## src/rtl/cpu_isa_pkg.sv

```systemverilog
// Shared ISA definitions for the branch resolve unit.
// Holds the branch opcode, instruction field positions, the branch
// condition encoding, the resolve FSM states and the flag bit indices.
package cpu_isa_pkg;

    // Instruction field layout
    localparam logic [4:0]  BR_OP   = 5'b11100;
    localparam int unsigned OPC_HI  = 31;
    localparam int unsigned OPC_LO  = 27;
    localparam int unsigned COND_HI = 26;
    localparam int unsigned COND_LO = 25;
    localparam int unsigned OFF_W   = 25;

    // Flag bit positions inside the {C,N,Z} vector
    localparam int unsigned FLG_C = 2;
    localparam int unsigned FLG_N = 1;
    localparam int unsigned FLG_Z = 0;

    // Width of the flush down-counter, enough for FLUSH_CYCLES up to 7
    localparam int unsigned FLUSH_CNT_W = 3;

    typedef enum logic [1:0] {
        COND_AL = 2'b00,
        COND_Z  = 2'b01,
        COND_N  = 2'b10,
        COND_C  = 2'b11
    } cond_e;

    typedef enum logic [1:0] {
        StRun   = 2'b00,
        StIssue = 2'b01,
        StFlush = 2'b10
    } bru_state_e;

endpackage

```

## src/rtl/sat_counter.sv

```systemverilog
// Saturating up-counter used for branch statistics.
// Ports:
//   clk   - clock, counts on posedge
//   rst   - synchronous active-high reset, clears the count
//   inc   - increment request for this cycle
//   count - current value; holds at all-ones instead of wrapping
module sat_counter #(
    parameter int unsigned CNT_W = 16
) (
    input  logic             clk,
    input  logic             rst,
    input  logic             inc,
    output logic [CNT_W-1:0] count
);

    always_ff @(posedge clk) begin
        if (rst) begin
            count <= '0;
        end else if (inc && (count != {CNT_W{1'b1}})) begin
            count <= count + 1'b1;
        end
    end

endmodule

```

## src/rtl/branch_resolve_unit.sv

```systemverilog
// Branch resolve unit: evaluates fetched instructions, raises a one-cycle
// branch request towards the PC for each taken branch, squashes wrong-path
// instructions while the branch lands, keeps the {C,N,Z} flags and counts
// evaluated/taken branches.
// Ports:
//   clk, rst     - clock and synchronous active-high reset
//   instr        - fetched instruction word
//   instr_valid  - instr is meaningful this cycle
//   flag_wr      - ALU writes flags this cycle
//   flags_in     - {C,N,Z} from the ALU
//   isBranch     - one-cycle PC branch request
//   jump_value   - signed word offset for the PC, zero when isBranch is low
//   squash       - decode must discard the current instruction
//   flags_q      - architectural {C,N,Z}
//   branch_cnt   - branches evaluated (saturating)
//   taken_cnt    - branches taken (saturating)
module branch_resolve_unit
    import cpu_isa_pkg::*;
#(
    parameter int unsigned FLUSH_CYCLES = 1,
    parameter int unsigned CNT_W        = 16
) (
    input  logic             clk,
    input  logic             rst,
    input  logic [31:0]      instr,
    input  logic             instr_valid,
    input  logic             flag_wr,
    input  logic [2:0]       flags_in,
    output logic             isBranch,
    output logic [OFF_W-1:0] jump_value,
    output logic             squash,
    output logic [2:0]       flags_q,
    output logic [CNT_W-1:0] branch_cnt,
    output logic [CNT_W-1:0] taken_cnt
);

    bru_state_e             state_q, state_d;
    logic [FLUSH_CNT_W-1:0] flush_cnt_q, flush_cnt_d;
    logic [OFF_W-1:0]       off_q, off_d;
    logic [2:0]             eff_flags;
    logic                   is_branch;
    logic                   cond_true;
    logic                   branch_inc;
    logic                   taken_inc;
    cond_e                  cond;

    assign is_branch = instr_valid && (instr[OPC_HI:OPC_LO] == BR_OP);
    assign cond      = cond_e'(instr[COND_HI:COND_LO]);

    // Flags written this cycle are visible to a branch in the same cycle.
    assign eff_flags = flag_wr ? flags_in : flags_q;

    always_comb begin
        cond_true = 1'b0;
        unique case (cond)
            COND_AL: cond_true = 1'b1;
            COND_Z:  cond_true = eff_flags[FLG_Z];
            COND_N:  cond_true = eff_flags[FLG_N];
            COND_C:  cond_true = eff_flags[FLG_C];
            default: cond_true = 1'b0;
        endcase
    end

    always_comb begin
        state_d     = state_q;
        flush_cnt_d = flush_cnt_q;
        off_d       = off_q;
        branch_inc  = 1'b0;
        taken_inc   = 1'b0;
        unique case (state_q)
            StRun: begin
                if (is_branch) begin
                    branch_inc = 1'b1;
                    if (cond_true) begin
                        taken_inc = 1'b1;
                        off_d     = instr[OFF_W-1:0];
                        state_d   = StIssue;
                    end
                end
            end
            StIssue: begin
                if (FLUSH_CYCLES > 0) begin
                    state_d     = StFlush;
                    flush_cnt_d = FLUSH_CNT_W'(FLUSH_CYCLES);
                end else begin
                    state_d = StRun;
                end
            end
            StFlush: begin
                // Counter holds the FLUSH cycles still to go, including this one.
                flush_cnt_d = flush_cnt_q - 1'b1;
                if (flush_cnt_q <= FLUSH_CNT_W'(1)) begin
                    state_d = StRun;
                end
            end
            default: begin
                state_d = StRun;
            end
        endcase
    end

    always_ff @(posedge clk) begin
        if (rst) begin
            state_q     <= StRun;
            flush_cnt_q <= '0;
            off_q       <= '0;
            flags_q     <= '0;
        end else begin
            state_q     <= state_d;
            flush_cnt_q <= flush_cnt_d;
            off_q       <= off_d;
            if (flag_wr) begin
                flags_q <= flags_in;
            end
        end
    end

    always_comb begin
        isBranch   = (state_q == StIssue);
        jump_value = isBranch ? off_q : '0;
        squash     = (state_q != StRun);
    end

    sat_counter #(
        .CNT_W (CNT_W)
    ) u_branch_cnt (
        .clk   (clk),
        .rst   (rst),
        .inc   (branch_inc),
        .count (branch_cnt)
    );

    sat_counter #(
        .CNT_W (CNT_W)
    ) u_taken_cnt (
        .clk   (clk),
        .rst   (rst),
        .inc   (taken_inc),
        .count (taken_cnt)
    );

endmodule

```

## config.mk

```make
export PLATFORM = asap7
export DESIGN_NAME = branch_resolve_unit
export DESIGN_NICKNAME = d
export VERILOG_FILES = /design/src/rtl/cpu_isa_pkg.sv /design/src/rtl/sat_counter.sv /design/src/rtl/branch_resolve_unit.sv
export SDC_FILE = /design/constraint.sdc
export NUM_CORES = 1
export LEC_CHECK = 0
export BUFFER_PORTS_ARGS = -buffer_cell BUFx2_ASAP7_75t_R
export CAP_MARGIN = 20
export CORE_MARGIN = 2.5
export CORE_UTILIZATION = 30
export CORNER = TC
export DETAILED_ROUTE_END_ITERATION = 6
export GPL_TIMING_DRIVEN = 0
export SLEW_MARGIN = 20
export SYNTH_ARGS = -nofsm -noshare
export SYNTH_HDL_FRONTEND = slang
export SYNTH_SLANG_ARGS = --single-unit
```

## constraint.sdc

```tcl
# times in ps, capacitances in fF
create_clock -name clk -period 361 [get_ports clk]
set_input_delay 108.3 -clock clk [delete_from_list [all_inputs] [get_ports clk]]
set_output_delay 108.3 -clock clk [all_outputs]
set_load 0.5 [all_outputs]
```

==> results of run 1 <==
-- power by group --
group	internal (W)	switching, W	leakage [nW]	total, W
registers	0.000214	0.00000116	14.2	0.000215
logic	0.0000112	0.00000993	45.1	0.0000212
clock network	0.0000670	0.0000705	1.65	0.000137
-- per-layer routing --
| layer | track usage | vias to the layer above |
|---|---|---|
| M7 | 0 | - |
| M6 | 0 | 0 |
| M5 | 0.02214 | 2 |
| M4 | 0.03694 | 69 |
| M3 | 0.07963 | 177 |
| M2 | 0.09124 | 1820 |
| M1 | - | 1444 |
-- timing repair --
item	4_1_cts	5_1_grt
setup buffers	0	7
gates resized for setup	10	9
endpoints found under the hold margin	0	0
gates cloned	0	3
pin swaps	0	1
setup endpoints to repair	26	20
-- area by class of cell --
| class | count | area (um2) | share of cell area |
|---|---|---|---|
| Clock buffer | 14 | 1.414 | 0.02401 |
| Buffer | 21 | 2.333 | 0.03960 |
| Inverter | 51 | 2.260 | 0.03837 |
| Sequential cell | 65 | 18.95 | 0.3218 |
| Tap cell | 90 | 2.624 | 0.04455 |
| Multi-Input combinational cell | 229 | 22.96 | 0.3899 |
| Timing Repair Buffer | 108 | 8.354 | 0.1418 |
-- final timing paths --
path | endpoint | slack [ps] | depth (start not counted)
hold / removal | u_branch_cnt.count[15]$_SDFFE_PP0P_ | 57 | 1
setup / recovery | jump_value[2] | 12 | 6
setup reg to reg | u_taken_cnt.count[11]$_SDFFE_PP0P_ | 32 | 8
hold reg to reg | u_branch_cnt.count[15]$_SDFFE_PP0P_ | 57 | 1
-- registers in the layout (all words and copies together), names as in the netlist --
register and flops:
flush_cnt_q 3, u_branch_cnt.count 16, flags_q 3, u_taken_cnt.count 16
off_q 25, state_q 2
-- worst register-to-register path: cells and delay by family, from the launching register on --
kind	cells	stage delay, ps
buffers and inverters	2	44
AOI/OAI and AO/OA	2	57
and+or+nand+nor	4	156
DFF	1	67
-- cells by family after synthesis --
kind of cell	after synthesis
AND/OR/NAND/NOR	149
buffers and inverters	73
AO/OA/AOI/OAI	72
flip-flops	65
XOR/XNOR	7
-- placed cells by master, fill, tap and decap left out, drive strengths merged, types with 11 or more instances in the layout --
cell type,count
BUF,143
DFFHQN,65
INV,51
NAND2,43
NOR2,36
OA211,32
AND3,21
AO21,15
AND2,14
OA21,11
-- metrics by stage --
stage | cells | area, um2 | hold WS [ps] | power, W | setup slack, ps
after floorplan | 366 | 45.93 | 54.73 | 0.0002348 | 46.96
after global placement | 555 | 55.77 | 56.83 | 0.0002450 | -4.736
after detailed placement | 555 | 55.77 | 57.41 | 0.0002450 | -4.116
after CTS | 568 | 57.43 | 57.55 | 0.0003774 | 1.139
after global routing | 578 | 58.90 | 58.83 | 0.0003854 | 0.03925
final | 578 | 58.90 | 57.24 | 0.0003741 | 12.03
==> qor.txt, run 1 <==
status = finished, final reports clean
Slowest-stage cell, CP = DFFHQNx1
largest family of logic cells by synthesized area = simple AND/OR/NAND/NOR gates
CP Capture Type = output pin
path type of the worst setup path = reg2out
Worst Max-Slew Pin Slew = 59.65 ps
layout cell share with drive strength beyond 1 = 0.4508
power density over cell area = 6351 mW/mm2
Nets = 524
antenna viol nets, final = 0
vias per cell = 6.076
syn_nets = 405
share of the synthesized area in the top cell type = 0.4127
CP startpoint = state_q[1]$_SDFFE_PP0P_
average size of a mapped cell = 0.1255 um2
Worst-path clk slew = 20 ps
diode count = 0
clock skew = 3.418 ps
Port Buffer Count = 99
Remaining DRCs = 0
Initial DRC Count = 73
crit-path leading delay family = buffers and inverters
final period utilization = 0.9667
XOR/XNOR Fraction of Synth Area = 0.02444
ranking of synthesized cells by area = DFFHQNx1 (41%), NAND2x1 (8.2%), OA211x2 (8.1%), NOR2x1 (6.9%), INVx1 (4.8%)
Cells after Synth = 366
critical-path cell list = BUFx6f, INVx2, OR2x6, BUFx3, NOR2x1, BUFx2
Root Buffer = BUFx4
Final TNS setup = 0 ps
min-delay worst type = reg2reg
Slew Limit Headroom = 0.8136
DIE WIDTH = 17.37 um
total track usage = 0.04639
gpl congestion = 0.5337
post-synthesis cell area = 45.93 um2
CTS sink count = 65
critical path arrival = 241 ps
CTS Hold Bufs = 0
Startpoint Class = flop
Yosys reg bits = 65
via count = 3,512
Buf/Inv on CP = 4
core area = 149.6 um2
RSZ-0062 raised after global routing = true
hpwl dp = 896.6 um
total CTS buffers = 9
first-pass GRT wire length = 1752 um
die footprint = 301.8 um2
top-count cell post-synth = DFFHQNx1
Compound-Gate Fraction of Synth Area = 0.1806
Async S/R FF share, synth = 0
Setup Viol. Count Final = 0
ys flop type = DFFHQNx1
DRT Wirelength = 1183 um
Synth cell types = 27
Leakage = 60.99 nW
FMAX = 2866 MHz
initial cell density of the core = 0.3070
die height = 17.37 um
# IOs = 101
crit-path max cell delay = 55 ps
largest net degree at the start of global routing = 11
Area Growth Syn to Fin = 28.25%
WP data required = 253 ps
max-cap viol count = 0
commonest cells in the synthesized netlist = DFFHQNx1 (65), INVx1 (50), NAND2x1 (43), NOR2x1 (36), OA211x2 (32)
Critical Path Fanout Max = 7
final hold vios = 0
register area share after synthesis = 0.4127
Worst-Skew Late Latency = 63 ps
Tmin final = 349.0 ps
Peak supply drop = 0.001844 V
adder-cell share of the synthesized area = 0
TritonCTS clock tree = done
yosys warns = 1
Final Util = 0.3938
RR Startpoint = u_taken_cnt.count[0]$_SDFFE_PP0P_
area leader, netlist = DFFHQNx1
Max Root-Sink Buffers = 2
M4 Routed Length = 147 um
CTS H-Tree Depth = 3
vias in the first global route = 3,278
fillers = 773
WL M2 = 463 um
Worst Min Path Start = u_branch_cnt.count[15]$_SDFFE_PP0P_
post-synthesis simple-gate area fraction = 0.2911
M3 wire len = 489 um
grt total ovfl = 0
Rows = 45
first drt pass iteration count = 4
Slew Viols, Final = 0
Routed WL per cell = 2.047 um
Note: power is estimated with default switching activity, not from simulation.
==> run 2: changes to the inputs <==
--- a/config.mk
+++ b/config.mk
@@ -12,6 +12,7 @@
 export CORNER = TC
 export DETAILED_ROUTE_END_ITERATION = 6
 export GPL_TIMING_DRIVEN = 0
+export SETUP_SLACK_MARGIN = 20.0
 export SLEW_MARGIN = 20
 export SYNTH_ARGS = -nofsm -noshare
 export SYNTH_HDL_FRONTEND = slang
==> run 2 against run 1 <==
  * Clock skew shrank 0.070 ps
  * Cell count shrank 0.17%
  * Utilization grew 0.63 points
  * Largest cell class unchanged
  * Register-to-register slack is essentially flat
  * First-iteration DRC count grew 45%
  * Critical path type unchanged
  * Worst hold slack is essentially flat
==> qor.txt, run 2 (synthesized netlist as in run 1, its figures left out) <==
first-pass GRT wire length = 1792 um (was 1752 um)
Port Buffer Count = 99 (unchanged)
layout cell share with drive strength beyond 1 = 0.4702 (was 0.4508)
gpl congestion = 0.5337 (unchanged)
max reg flops = 25 (unchanged)
die height = 17.37 um (unchanged)
core area = 149.6 um2 (unchanged)
commonest non-fill, non-tap cell in the layout = BUFx2 (unchanged)
Storage cell area = 18.95 um2 (unchanged)
Startpoint Class = flop (unchanged)
CP Capture Type = output pin (unchanged)
CTS sink count = 65 (unchanged)
min-delay worst type = reg2reg (unchanged)
Peak supply drop = 0.001772 V (was 0.001844 V)
Final Util = 0.4001 (was 0.3938)
fin area = 59.85 um2 (was 58.90 um2)
# IOs = 101 (unchanged)
vias per cell = 6.040 (was 6.076)
Worst Max-Slew Pin Slew = 59.53 ps (was 59.65 ps)
vias in the first global route = 3,334 (was 3,278)
fillers = 771 (was 773)
status = finished, final reports clean (unchanged)
Area after DPL = 55.77 um2 (unchanged)
WHS = 57.24 ps (about the same)
worst reg-to-reg setup slack = 32 ps (about the same)
Multi-input gate area = 23.37 um2 (was 22.96 um2)
grt total ovfl = 0 (unchanged)
Regs by FF count = off_q: 25 flops, u_branch_cnt.count: 16 flops, u_taken_cnt.count: 16 flops (unchanged)
first drt pass iteration count = 4 (unchanged)
Routed WL per cell = 2.031 um (was 2.047 um)
setup ws final = 8.943 ps (was 12.03 ps)
FMAX = 2840 MHz (was 2866 MHz)
total track usage = 0.04740 (was 0.04639)
critical path arrival = 244 ps (was 241 ps)
WP data required = 253 ps (about the same)
Tmin final = 352.1 ps (was 349.0 ps)
reg2reg end = u_taken_cnt.count[11]$_SDFFE_PP0P_ (unchanged)
Setup Viol. Count Final = 0 (unchanged)
power density over cell area = 6245 mW/mm2 (was 6351 mW/mm2)
CTS H-Tree Depth = 3 (unchanged)
R2R depth = 8 (unchanged)
post-place setup slack = -4.116 ps (unchanged)
Remaining DRCs = 0 (unchanged)
Worst-Skew Late Latency = 62 ps (was 63 ps)
DRT Wirelength = 1172 um (was 1183 um)
Critical Path Fanout Max = 8 (was 7)
commonest cells after routing, fill and taps aside = BUFx2 (97), DFFHQNx1 (65), INVx1 (49), NAND2x1 (43), OA211x2 (32) (was BUFx2 (117), DFFHQNx1 (65), INVx1 (49), NAND2x1 (43), NOR2x1 (36))
max-cap viol count = 0 (unchanged)
TritonCTS clock tree = done (unchanged)
antenna viol nets, final = 0 (unchanged)
final hold vios = 0 (unchanged)
Slew Limit Headroom = 0.8140 (was 0.8136)
Max Root-Sink Buffers = 2 (unchanged)
Area Growth Syn to Fin = 30.32% (was 28.25%)
clock skew = 3.349 ps (was 3.418 ps)
Nets = 523 (was 524)
initial cell density of the core = 0.3070 (unchanged)
die footprint = 301.8 um2 (unchanged)
final period utilization = 0.9752 (was 0.9667)
Root Buffer = BUFx4 (unchanged)
RR Startpoint = u_taken_cnt.count[0]$_SDFFE_PP0P_ (unchanged)
CP startpoint = state_q[1]$_SDFFE_PP0P_ (unchanged)
Initial DRC Count = 106 (was 73)
Rows = 45 (unchanged)
Leakage = 63.09 nW (was 60.99 nW)
total CTS buffers = 9 (unchanged)
RSZ-0062 raised after global routing = true (unchanged)
hpwl dp = 896.6 um (unchanged)
via count = 3,485 (was 3,512)
Worst-path clk slew = 20 ps (about the same)
diode count = 0 (unchanged)
path type of the worst setup path = reg2out (unchanged)
Setup crit end = jump_value[21] (was jump_value[2])
DIE WIDTH = 17.37 um (unchanged)
Top reg by flops = off_q (unchanged)
Slew Viols, Final = 0 (unchanged)
largest net degree at the start of global routing = 11 (unchanged)
-- run 2: cell types whose count changed in the layout (fill, tap and decap cells not counted), sizes merged --
cell / change
OR2: -1
-- run 2: metal layers --
layer,global-route usage,wire length (um),vias up
M7,0,0,-
M6,0,0,0
M5,0.02214,83,2
M4,0.03681,152,68
M3,0.08249,492,176
M2,0.09319,443,1798
M1,-,-,1441
-- run 2: area by class of cell --
class | instances | area share
Timing Repair Buffer | 107 | 0.1440
Inverter | 51 | 0.03800
Multi-Input combinational cell | 228 | 0.3905
Tap cell | 90 | 0.04385
Sequential cell | 65 | 0.3167
Buffer | 22 | 0.04336
Clock buffer | 14 | 0.02363
-- run 2: report_power, final --
| group | switching, W | internal [W] |
|---|---|---|
| Sequential | 0.00000127 | 0.000214 |
| Combinational | 0.00000992 | 0.0000112 |
| Clock | 0.0000699 | 0.0000670 |
-- run 2: per-stage QoR --
step / TNS, ps / power, W / cells
5_1_grt: -3.882 / 0.0003856 / 577
2_1_floorplan: 0 / 0.0002348 / 366
3_3_place_gp: -75.09 / 0.0002450 / 555
3_5_place_dp: -53.44 / 0.0002450 / 555
4_1_cts: 0 / 0.0003778 / 575
6_report: 0 / 0.0003738 / 577
-- run 2: repair_timing --
item | in CTS | in global routing
setup buffers | 4 | 2
pin swaps | 1 | 0
setup endpoints to repair | 26 | 26
gates resized for setup | 49 | 5
cloned | 2 | 0
hold buffers | 0 | 0
-- run 2: worst min path at each step --
| stage | cells past startpoint | from | to |
|---|---|---|---|
| CTS | 1 | u_branch_cnt.count[15]$_SDFFE_PP0P_ | u_branch_cnt.count[15]$_SDFFE_PP0P_ |
| global placement | 1 | u_taken_cnt.count[15]$_SDFFE_PP0P_ | u_taken_cnt.count[15]$_SDFFE_PP0P_ |
| global route | 1 | u_branch_cnt.count[15]$_SDFFE_PP0P_ | u_branch_cnt.count[15]$_SDFFE_PP0P_ |
| finish | 1 | u_branch_cnt.count[15]$_SDFFE_PP0P_ | u_branch_cnt.count[15]$_SDFFE_PP0P_ |
| detailed placement | 1 | u_branch_cnt.count[15]$_SDFFE_PP0P_ | u_branch_cnt.count[15]$_SDFFE_PP0P_ |
| floorplan | 1 | u_branch_cnt.count[15]$_SDFFE_PP0P_ | u_branch_cnt.count[15]$_SDFFE_PP0P_ |
-- run 2: worst max-delay path, cell delays in order, from the launching register on --
cell      delay [ps]
DFFHQNx1          51
BUFx3             22
INVx3              7
OR2x2             25
BUFx12f           22
BUFx12f           22
NOR2x1            10
BUFx3             18
==> run 3: changes to the inputs <==
--- a/config.mk
+++ b/config.mk
@@ -16,4 +16,6 @@
 export SLEW_MARGIN = 20
 export SYNTH_ARGS = -nofsm -noshare
 export SYNTH_HDL_FRONTEND = slang
+export SYNTH_HIERARCHICAL = 1
+export SYNTH_MINIMUM_KEEP_SIZE = 0
 export SYNTH_SLANG_ARGS = --single-unit
==> run 3 against run 2 <==
  * Synthesized cell count increased by 6.3%
  * Worst hold slack improved by 8.1 ps
  * Register-to-register slack got worse by 17 ps
  * Die area increased by 6.8%
  * Design area increased by 7.1%
  * Maximum frequency increased by 1.7%
  * Sequential power about the same
  * Largest cell class unchanged
  * Total power increased by 7.2%
  * Sequential share of layout area decreased by 2.1 points
  * Critical endpoint is now u_taken_cnt/count[14]$_SDFFE_PP0P_
  * Utilization decreased by 0.87 points
==> qor.txt, run 3 <==
ys flop type = DFFHQNx1 (unchanged)
Worst Max-Slew Pin Slew = 86.67 ps (was 59.53 ps)
total CTS buffers = 9 (unchanged)
Post-Layout Cell Count = 609 (was 577)
CTS H-Tree Depth = 3 (unchanged)
Cells after Synth = 389 (was 366)
first-pass GRT wire length = 1894 um (was 1792 um)
gpl congestion = 0.5330 (was 0.5337)
Worst-path clk slew = 23 ps (was 20 ps)
WP data required = 410 ps (was 253 ps)
core area = 163.8 um2 (was 149.6 um2)
CP startpoint = state_q[0]$_SDFFE_PP0P_ (was state_q[1]$_SDFFE_PP0P_)
Regs by FF count = off_q: 25 flops, u_branch_cnt/count: 16 flops, u_taken_cnt/count: 16 flops (was off_q: 25 flops, u_branch_cnt.count: 16 flops, u_taken_cnt.count: 16 flops)
final hold vios = 0 (unchanged)
initial cell density of the core = 0.3072 (was 0.3070)
min-delay worst type = in2reg (was reg2reg)
M3 wire len = 526 um (was 492 um)
share of the synthesized area in the top cell type = 0.3767 (was 0.4127)
via count = 3,684 (was 3,485)
diode count = 0 (unchanged)
FMAX = 2889 MHz (was 2840 MHz)
Placed Cells = 583 (was 555)
DRT Wirelength = 1219 um (was 1172 um)
max-cap viol count = 0 (unchanged)
CP Capture Type = flop (was output pin)
Top reg by flops = off_q (unchanged)
Multi-input gate area = 26.13 um2 (was 23.37 um2)
Port Buffer Count = 100 (was 99)
switching pwr = 0.00009758 W (was 0.00008114 W)
internal power = 0.0003029 W (was 0.0002926 W)
Clock Power Share = 0.393 (was 0.366)
hpwl dp = 970.7 um (was 896.6 um)
status = finished, final reports clean (unchanged)
Critical Path Most Common Cell = BUFx6f
# IOs = 101 (unchanged)
Routed WL per cell = 2.002 um (was 2.031 um)
grt total ovfl = 0 (unchanged)
CTS Hold Bufs = 0 (unchanged)
Peak supply drop = 0.001515 V (was 0.001772 V)
TritonCTS clock tree = done (unchanged)
vias per cell = 6.049 (was 6.040)
Remaining DRCs = 0 (unchanged)
RSZ-0062 raised after global routing = true (unchanged)
crit-path max cell delay = 57 ps (was 51 ps)
total track usage = 0.04632 (was 0.04740)
average size of a mapped cell = 0.1293 um2 (was 0.1255 um2)
critical path arrival = 396 ps (was 244 ps)
commonest cells in the synthesized netlist = INVx1 (67), DFFHQNx1 (65), AND3x1 (35), AO21x1 (28), NOR2x1 (28) (was DFFHQNx1 (65), INVx1 (50), NAND2x1 (43), NOR2x1 (36), OA211x2 (32))
Reg power frac = 0.535 (was 0.577)
Nets = 549 (was 523)
top-count cell post-synth = INVx1 (was DFFHQNx1)
path type of the worst setup path = reg2reg (was reg2out)
CTS sink count = 65 (unchanged)
ranking of synthesized cells by area = DFFHQNx1 (38%), XNOR2x1 (6.3%), AND3x1 (6.1%), INVx1 (5.8%), OA211x2 (5.8%) (was DFFHQNx1 (41%), NAND2x1 (8.2%), OA211x2 (8.1%), NOR2x1 (6.9%), INVx1 (4.8%))
Worst-Skew Late Latency = 64 ps (was 62 ps)
Yosys reg bits = 65 (unchanged)
syn_nets = 428 (was 405)
Slowest-stage cell, CP = DFFHQNx1 (unchanged)
largest net degree at the start of global routing = 12 (was 11)
power density over cell area = 6250 mW/mm2 (was 6245 mW/mm2)
hold depth = 2 (was 1)
yosys warns = 34 (was 1)
commonest non-fill, non-tap cell in the layout = BUFx2 (unchanged)
Startpoint Class = flop (unchanged)
Critical Path Fanout Max = 4 (was 8)
critical-path cell list = BUFx6f, AND4x1, AND3x1, BUFx6f, NAND2x2, BUFx6f, INVx3, BUFx6f, AND5x2, AND5x1, XNOR2x2, NOR2x1 (was BUFx3, INVx3, OR2x2, BUFx12f, BUFx12f, NOR2x1, BUFx3)
fillers = 816 (was 771)
commonest cells after routing, fill and taps aside = BUFx2 (106), DFFHQNx1 (65), INVx1 (63), AND3x1 (35) (was BUFx2 (97), DFFHQNx1 (65), INVx1 (49), NAND2x1 (43), OA211x2 (32))
vias in the first global route = 3,644 (was 3,334)
Slew Viols, Final = 0 (unchanged)
Tmin final = 346.1 ps (was 352.1 ps)
DIE WIDTH = 17.95 um (was 17.37 um)
R2R depth = 12 (was 8)
layout cell share with drive strength beyond 1 = 0.4524 (was 0.4702)
WL M2 = 432 um (was 443 um)
post-synthesis cell area = 50.32 um2 (was 45.93 um2)
Synth cell types = 29 (was 27)
Rows = 47 (was 45)
clock skew = 4.520 ps (was 3.349 ps)
Final TNS setup = 0 ps (unchanged)
final period utilization = 0.9587 (was 0.9752)
area leader, netlist = DFFHQNx1 (unchanged)
Leakage = 67.52 nW (was 63.09 nW)
Initial DRC Count = 56 (was 106)
Buf/Inv on CP = 5 (unchanged)
sw frac = 0.2436 (was 0.2171)
antenna viol nets, final = 0 (unchanged)
WP depth = 12 (was 7)
Root Buffer = BUFx4 (unchanged)
register area share after synthesis = 0.3767 (was 0.4127)
M4 Routed Length = 190 um (was 152 um)
Storage cell area = 18.95 um2 (unchanged)
max reg flops = 25 (unchanged)
die footprint = 322.2 um2 (was 301.8 um2)
Slew Limit Headroom = 0.7292 (was 0.8140)
Area Growth Syn to Fin = 27.38% (was 30.32%)
Max Root-Sink Buffers = 2 (unchanged)
die height = 17.95 um (was 17.37 um)
Worst Min Path Start = rst (was u_branch_cnt.count[15]$_SDFFE_PP0P_)
first drt pass iteration count = 3 (was 4)
Setup Viol. Count Final = 0 (unchanged)
Async S/R FF share, synth = 0 (unchanged)
RR Startpoint = state_q[0]$_SDFFE_PP0P_ (was u_taken_cnt.count[0]$_SDFFE_PP0P_)
Combinational Power Share = 0.072 (was 0.057)
crit-path leading delay family = simple AND/OR/NAND/NOR gates (was buffers and inverters)
[run 3: cell types whose count changed after synthesis, sizes merged, moves of 8 or more]
cell	delta
OR2	-8
AND4	+11
AO21	+13
AND2	-10
AND3	+18
XNOR2	+20
INV	+18
NOR2	+10
NAND2	-37
[run 3: final cells by class]
class                      instances  area share
buffer                            25     0.04891
clock buffer                      13     0.02298
clock inverter                     3    0.003867
inverter                          69     0.04959
multi-input combinational        230      0.4076
sequential                        65      0.2957
tap                               94     0.04277
timing repair buffer             110      0.1285
[run 3: per-layer routing]
metal,up-vias,share of wire,GRT usage
M7,-,0,0
M4,64,0.16,0.04025
M5,0,0.057,0.02042
M6,0,0,0
M3,196,0.43,0.08406
M1,1502,-,-
M2,1922,0.35,0.08447
[run 3: metrics by stage]
stage / instance area, um2 / total power [W] / setup WS [ps] / hold slack [ps] / utilization
2_1_floorplan: 50.81 / 0.0002409 / -38.78 / 65.61 / -
3_3_place_gp: 60.84 / 0.0002519 / -87.98 / 67.84 / 0.3715
3_5_place_dp: 60.84 / 0.0002522 / -89.63 / 67.78 / 0.3715
4_1_cts: 63.55 / 0.0004046 / 13.85 / 64.72 / 0.3881
5_1_grt: 64.09 / 0.0004126 / 6.324 / 64.29 / 0.3913
6_report: 64.09 / 0.0004006 / 14.91 / 65.30 / 0.3913
[run 3: worst register-to-register path: cells and delay by family, from the launching register on]
kind	cells	stage delay, ps
XOR/XNOR	1	38
buffers and inverters	5	83
flip-flops	1	57
AND/OR/NAND/NOR	6	155
[run 3: repair_timing]
item | 4_1_cts | 5_1_grt
gates resized for setup | 15 | 4
pin swaps | 3 | 1
gates cloned | 0 | 0
setup endpoints to repair | 36 | 27
setup buffers | 7 | 3
[run 3: kinds of logic after synthesis]
kind of cell,Yosys count,synth area share
and+or+nand+nor,137,0.2843
buffers and inverters,94,0.1121
AOI/OAI and AO/OA,67,0.1388
DFF,65,0.3767
xor gates and xnor gates,26,0.08809
[run 3: power groups by stage]
stage	Sequential (W)	Combinational (W)	Clock (W)
final	0.000214	0.0000288	0.000157
after global routing	0.000214	0.0000303	0.000168
after CTS	0.000214	0.0000290	0.000161
after detailed placement	0.000224	0.0000286	0
after global placement	0.000224	0.0000284	0
after floorplan	0.000224	0.0000174	0
[run 3: worst paths after layout]
check,endpoint,slack [ps]
worst max-delay path,u_taken_cnt/count[14]$_SDFFE_PP0P_,15
worst min-delay path,flush_cnt_q[2]$_SDFFE_PP0P_,65
worst max register to register,u_taken_cnt/count[14]$_SDFFE_PP0P_,15
worst min register to register,u_branch_cnt/count[15]$_SDFFE_PP0P_,67
